--- src/rtl/serial_subtractor.sv ---
// serial_subtractor: bit-serial, LSB-first unsigned subtractor.
// Computes D = (A - B - Bin) mod 2^WIDTH and Bout = (A < B + Bin), one
// full-subtractor step per clock, and pulses Done when the result is ready.
//
//   state | meaning
//   ------+-----------------------------------------------------------------
//   IDLE  | waiting for Start; operands are latched on the accepting edge
//   SHIFT | one bit per edge, LSB first; leaves after bit WIDTH-1
//   DONE  | D/Bout hold the new result; Done is high for this single cycle
module serial_subtractor #(
  parameter int WIDTH = 8
) (
  input  logic             CLK,
  input  logic             RST,
  input  logic             Start,
  input  logic [WIDTH-1:0] A,
  input  logic [WIDTH-1:0] B,
  input  logic             Bin,
  output logic             Busy,
  output logic             Done,
  output logic [WIDTH-1:0] D,
  output logic             Bout
);

  // The counter has to hold WIDTH itself, because it is incremented on the
  // last bit too; sizing it for WIDTH+1 values means it never wraps.
  localparam int              CW   = $clog2(WIDTH + 1);
  localparam logic [CW-1:0]   LAST = CW'(WIDTH - 1);

  typedef enum logic [1:0] {
    IDLE  = 2'd0,
    SHIFT = 2'd1,
    DONE  = 2'd2
  } state_t;

  state_t           state;
  logic [WIDTH-1:0] a_sr;
  logic [WIDTH-1:0] b_sr;
  logic [WIDTH-1:0] r_sr;
  logic             br;
  logic [CW-1:0]    cnt;

  logic             a_i;
  logic             b_i;
  logic             d_i;
  logic             br_next;
  logic [WIDTH-1:0] r_next;

  // Full-subtractor cell on the current LSBs plus the next result image.
  always_comb begin
    a_i     = a_sr[0];
    b_i     = b_sr[0];
    d_i     = a_i ^ b_i ^ br;
    br_next = (~a_i & b_i) | (~(a_i ^ b_i) & br);
    r_next  = {d_i, r_sr[WIDTH-1:1]};
  end

  // Sequencer: operand/result shifting, bit count and registered outputs.
  // D and Bout only change on the final SHIFT edge, so no partial result is
  // ever visible on them.
  always_ff @(posedge CLK) begin
    if (RST) begin
      state <= IDLE;
      a_sr  <= '0;
      b_sr  <= '0;
      r_sr  <= '0;
      br    <= 1'b0;
      cnt   <= '0;
      D     <= '0;
      Bout  <= 1'b0;
      Busy  <= 1'b0;
      Done  <= 1'b0;
    end else begin
      case (state)
        IDLE: begin
          Done <= 1'b0;
          if (Start) begin
            a_sr  <= A;
            b_sr  <= B;
            br    <= Bin;
            r_sr  <= '0;
            cnt   <= '0;
            Busy  <= 1'b1;
            state <= SHIFT;
          end
        end

        SHIFT: begin
          a_sr <= a_sr >> 1;
          b_sr <= b_sr >> 1;
          r_sr <= r_next;
          br   <= br_next;
          cnt  <= cnt + CW'(1);
          if (cnt == LAST) begin
            D     <= r_next;
            Bout  <= br_next;
            Done  <= 1'b1;
            state <= DONE;
          end
        end

        DONE: begin
          Done  <= 1'b0;
          Busy  <= 1'b0;
          state <= IDLE;
        end

        default: begin
          Done  <= 1'b0;
          Busy  <= 1'b0;
          state <= IDLE;
        end
      endcase
    end
  end

endmodule

--- config.mk ---
export PLATFORM = asap7
export DESIGN_NAME = serial_subtractor
export DESIGN_NICKNAME = d
export VERILOG_FILES = /design/src/rtl/serial_subtractor.sv
export SDC_FILE = /design/constraint.sdc
export NUM_CORES = 1
export LEC_CHECK = 0
export BUFFER_PORTS_ARGS = -buffer_cell BUFx2_ASAP7_75t_R
export CAP_MARGIN = 20
export CORE_AREA = 1 1 8.8 9
export CORNER = WC
export CTS_BUF_LIST = BUFx2_ASAP7_75t_R BUFx4_ASAP7_75t_R BUFx8_ASAP7_75t_R
export DETAILED_ROUTE_END_ITERATION = 16
export DIE_AREA = 0 0 9.8 10
export GPL_ROUTABILITY_DRIVEN = 0
export PLACE_DENSITY = 0.64
export SYNTH_ARGS = -nofsm -noshare
export SYNTH_HDL_FRONTEND = slang
export SYNTH_SLANG_ARGS = --single-unit
--- constraint.sdc ---
# times in ps, capacitances in fF
create_clock -name CLK -period 410 [get_ports CLK]
set_clock_uncertainty 20 [all_clocks]
set_input_delay 102.5 -clock CLK [delete_from_list [all_inputs] [get_ports CLK]]
set_output_delay 102.5 -clock CLK [all_outputs]
set_load 2 [all_outputs]
Yosys cells after proc, flatten, opt, wreduce, memory -nomap -nowiden
Cells that the tools add are included.
Storage, ports and cells
  register bits after elaboration: 42
  bits of input ports: 20
  output and inout bits: 11
  logic and storage cells: 45
Cells by class
  add/sub/neg operators: 1
  equality and inequality tests: 4
  mux-type cells: 15
  bitwise logic cells: 8
  reductions and logical operators: 7
Operator list (number)
  $pmux W8 S2: 3
  $mux W8: 3
  $pmux W4 S2: 1
  $reduce_and A2 Y1: 4
  $add A4 B1 Y4 const B: 1
  $eq A4 B3 Y1 const B: 1
  $mux W2: 2
  $mux W4: 1
  $ne A2 B2 Y1 const B: 2
  $pmux W1 S2: 2
  $pmux W2 S2: 1
  $not A1 Y1: 3
  $and A1 B1 Y1: 2
  $eq A2 B1 Y1 const B: 1
  $logic_not A2 Y1: 1
  $mux W1: 2
  $reduce_bool A2 Y1: 1
  $reduce_or A2 Y1: 1
  $xor A1 B1 Y1: 2
  $or A1 B1 Y1: 1

Logic depth before layout (Yosys ltp)
  depth in word-level cells: 5
  gate-level depth with buffers: 6
  gate-level depth less buffers: 4

Worst setup path before layout
No wires, ideal clock.
  path kind: reg2reg
  start: register cnt[0]
  end: register cnt[3]
  setup time: 29.8 ps
  data arrival time: 326.8 ps
  data required time: 360.2 ps
  path slack: 33.5 ps
  cell stages (with the launch flop): 6
  path buffers: 1
  period minus slack after synthesis: 376.5 ps
  path through: DFFHQNx1 OR3x1 OR4x1 BUFx6f OA211x2 NOR2x2
Between the ends
  cells in the longest elaborated chain, start to end: 2
Ends and longest elaborated chain
  start: declaration: line 41  | logic [CW-1:0] cnt;
  start signal: assignment: line 93  | cnt <= cnt + CW'(1);
  $add A4 B1 Y4: line 93
  $pmux W4 S2: line 74  | case (state)
Every way passes these cells.
A chain may end at the register's enable or synchronous reset.

Worst setup path in the final report
  start: register cnt[1]
  end: register D[4]
Between the ends
  cells in the longest elaborated chain, start to end: 2
Ends and longest elaborated chain
  $eq A4 B3 Y1: line 94  | if (cnt == LAST) begin
  $reduce_and A2 Y1 (no line)
  end signal: assignment: line 95  | D <= r_next;
  end: declaration: line 21  | output logic [WIDTH-1:0] D,
Every way passes these cells.

==> impl_results.md <==
- CP Cell Sequence: NOR3x1 -> AND4x1 -> OA211x2
- First-pass GRT wire length: 771 µm
- Hold path depth: 3
- Initial Util: 0.4550
- IO Pins: 31
- Pin count of the biggest net entering global routing: 27
- Sink Count: 41
- Worst Hold Class: in2reg
- Hpwl dp: 326.1 µm
- Status: finished clean
- Post-CTS Hold Buffers: 0
- Leak: 344.3 nW
- CP max-delay cell: DFFHQNx1
- Post-synth top area cell: DFFHQNx1
- Worst-Skew Late Latency: 82 ps
- Hold Path Origin: A[4]
- DIE AREA: 98.00 µm²
- Die Width: 9.800 µm
- Crit path kind: reg2reg
- Post-Synthesis Cells: 190
- Worst VDD drop: 1.277 mV
- Synth top area share: 0.4346
- DRC marker count from the first detailed-route iteration: 14
- Max_slew headroom: 0.5354
- Remaining global-route overflow: 0
- Final ANT Viol Nets: 0
- Die height: 10 µm
- Syn-to-layout area delta: 14.42%
- Setup TNS: 0 ps
- CP peak stage delay: 116 ps
- Wire per inst: 1.596 µm
- Post-CTS sizing: 0
- Power per cell area: 5543 nW/µm²
- DRC viols: 0
- Root Buffer: BUFx2
- WP data arrival: 415 ps
- CORE AREA: 60.46 µm²
- Buffers on Ports: 30
- WP data required: 450 ps
- MaxCap Viol Count: 0
- R2R Setup Slk: 35 ps
- Post-Route Utilization: 0.5206
- Crit. End Element: register
- Worst hold endpoint: a_sr[4]
- Sequential share of the synthesized area: 0.4346
- Final Hold Viols: 0
- Setup Viol. Count Final: 0
- Worst-margin pin slew: 148.7 ps
- Top_reg_cell synth: DFFHQNx1
- CTS Buf Count: 5
- M3 wire len: 218 µm
- M4 routed WL: 29 µm
- Final Net Count: 242
- Fin crit share: 0.9149
- Fin. max-slew vios: 0
- Syn_nets: 211
- Clock slew at reported path FFs: 59 ps
- Core Rows: 29
- Max Clk Rate: 2666 MHz
- Asr flop ratio synth: 0
- Cells taking the most area after synthesis: DFFHQNx1 (43%), AOI221x1 (11%), OA21x2 (7.4%), NAND2x1 (6.7%), INVx1 (3.3%)
- RSZ-0062 raised after global routing: false
- Clock period minus worst slack: 375.1 ps
- Vias in the first global route: 1,758
- Ant diodes: 0
- Cell area after synthesis: 27.51 µm²
- FF+latch count, synth: 41
- Pre-antenna DRT Iters: 3
- RR Startpoint: cnt[1]
- Reg-to-Reg End: D[4]
- Worst Path Max Fanout: 13
- Post-CTS setup repair buffer count: 0
- Filler cells: 350
- # H-tree levels: 2
- Post-Syn Area per Cell: 0.1448 µm²
- Total GRT Usage: 0.06025
- Vias: 1,701
- Routed M2 length: 183 µm
- DRT Wirelength: 447 µm
- CP Launch Type: register
- Vias per cell: 6.075
- Clock Tree Buf Depth: 2
- R2R cell count: 3
- Number of distinct library cells after synthesis: 28
- Share of layout cells above drive strength 1: 0.3919
- CTS tree: built
- Synth warn: 1
==> cell usage after synthesis, types with 2 or more instances <==
library cell,number
AOI21x1,7
OR3x1,5
BUFx6f,2
INVx1,21
AO22x1,2
NAND2x1,21
DFFHQNx1,41
AO21x1,6
BUFx3,5
OA211x2,5
AND2x2,10
BUFx2,9
AOI221x1,15
OAI22x1,6
OA21x2,20
AOI211x1,3
==> final cells by class <==
type | instances | area [µm²] | area share
Clock buffer | 7 | 0.6124 | 0.01945
Clock inverter | 1 | 0.07290 | 0.002316
Inverter | 22 | 0.9769 | 0.03103
Multi-Input combinational cell | 110 | 13.08 | 0.4155
Sequential cell | 41 | 11.96 | 0.3798
Tap cell | 58 | 1.691 | 0.05373
Timing Repair Buffer | 41 | 3.091 | 0.09819
==> worst max-delay path by stage <==
stage | startpoint | endpoint | slack (ps) | cells after the start
3_3_place_gp | Start | cnt[3] | 43 | 4
4_1_cts | state[1] | a_sr[6] | 33 | 4
2_1_floorplan | cnt[0] | cnt[3] | 33 | 5
5_1_grt | state[1] | a_sr[6] | 16 | 4
3_5_place_dp | Start | cnt[3] | 41 | 4
6_report | cnt[1] | D[4] | 35 | 3
==> metal layers <==
metal | up-vias | GRT usage | part of all wire
M1 | 717 | - | -
M2 | 913 | 0.1281 | 0.41
M3 | 52 | 0.1190 | 0.49
M4 | 19 | 0.02465 | 0.065
M5 | 0 | 0.02187 | 0.036
M6 | 0 | 0 | 0
M7 | - | 0 | 0
==> where the power goes <==
part | internal, mW | switching [mW]
clock network | 0.0189 | 0.0294
logic | 0.0119 | 0.0136
registers | 0.0974 | 0.00289
total | 0.128 | 0.0459
==> kinds of logic after synthesis <==
group | after synthesis | share of synthesized area
AOI/OAI and AO/OA | 66 | 0.3243
adders and majority gates | 1 | 0.007419
buffers and inverters | 39 | 0.09009
DFF | 41 | 0.4346
and+or+nand+nor | 43 | 0.1436
==> stage by stage <==
step                hold slack, ps  area, µm²  power, mW  setup slack, ps  instances
floorplan                    55.57      27.51     0.1244            33.49        190
detailed placement           58.36      30.79     0.1302            40.98        272
global route                 31.27      31.48     0.1796            15.70        280
global placement             57.92      30.79     0.1298            42.53        272
CTS                          33.40      31.48     0.1754            32.78        280
finish                       34.18      31.48     0.1745            34.91        280
==> registers in the layout, indices dropped and copies added (netlist names) <==
register,flops
cnt,4
br,1
a_sr,8
Busy,1
b_sr,8
D,8
Done,1
r_sr,7
Bout,1
state,2
==> critical path, delay by kind of cell, from the launching register on <==
family	cells	cell delay, ps
simple gates	2	152
flops	1	116
compound gates	1	66
==> layout by cell type, fill, tap and decap left out, drive strengths merged, types with 2 or more instances in the layout <==
| cell type | Yosys | routed |
|---|---|---|
| AND2 | 10 | 10 |
| AO21 | 6 | 6 |
| AO22 | 2 | 2 |
| AOI21 | 7 | 7 |
| AOI211 | 3 | 3 |
| AOI221 | 15 | 15 |
| BUF | 17 | 48 |
| DFFHQN | 41 | 41 |
| INV | 22 | 23 |
| NAND2 | 21 | 21 |
| NOR2 | 2 | 2 |
| OA21 | 20 | 20 |
| OA211 | 5 | 5 |
| OAI22 | 6 | 6 |
| OR3 | 5 | 5 |
| OR4 | 2 | 2 |
No activity file was read; power rests on OpenSTA's default activity.
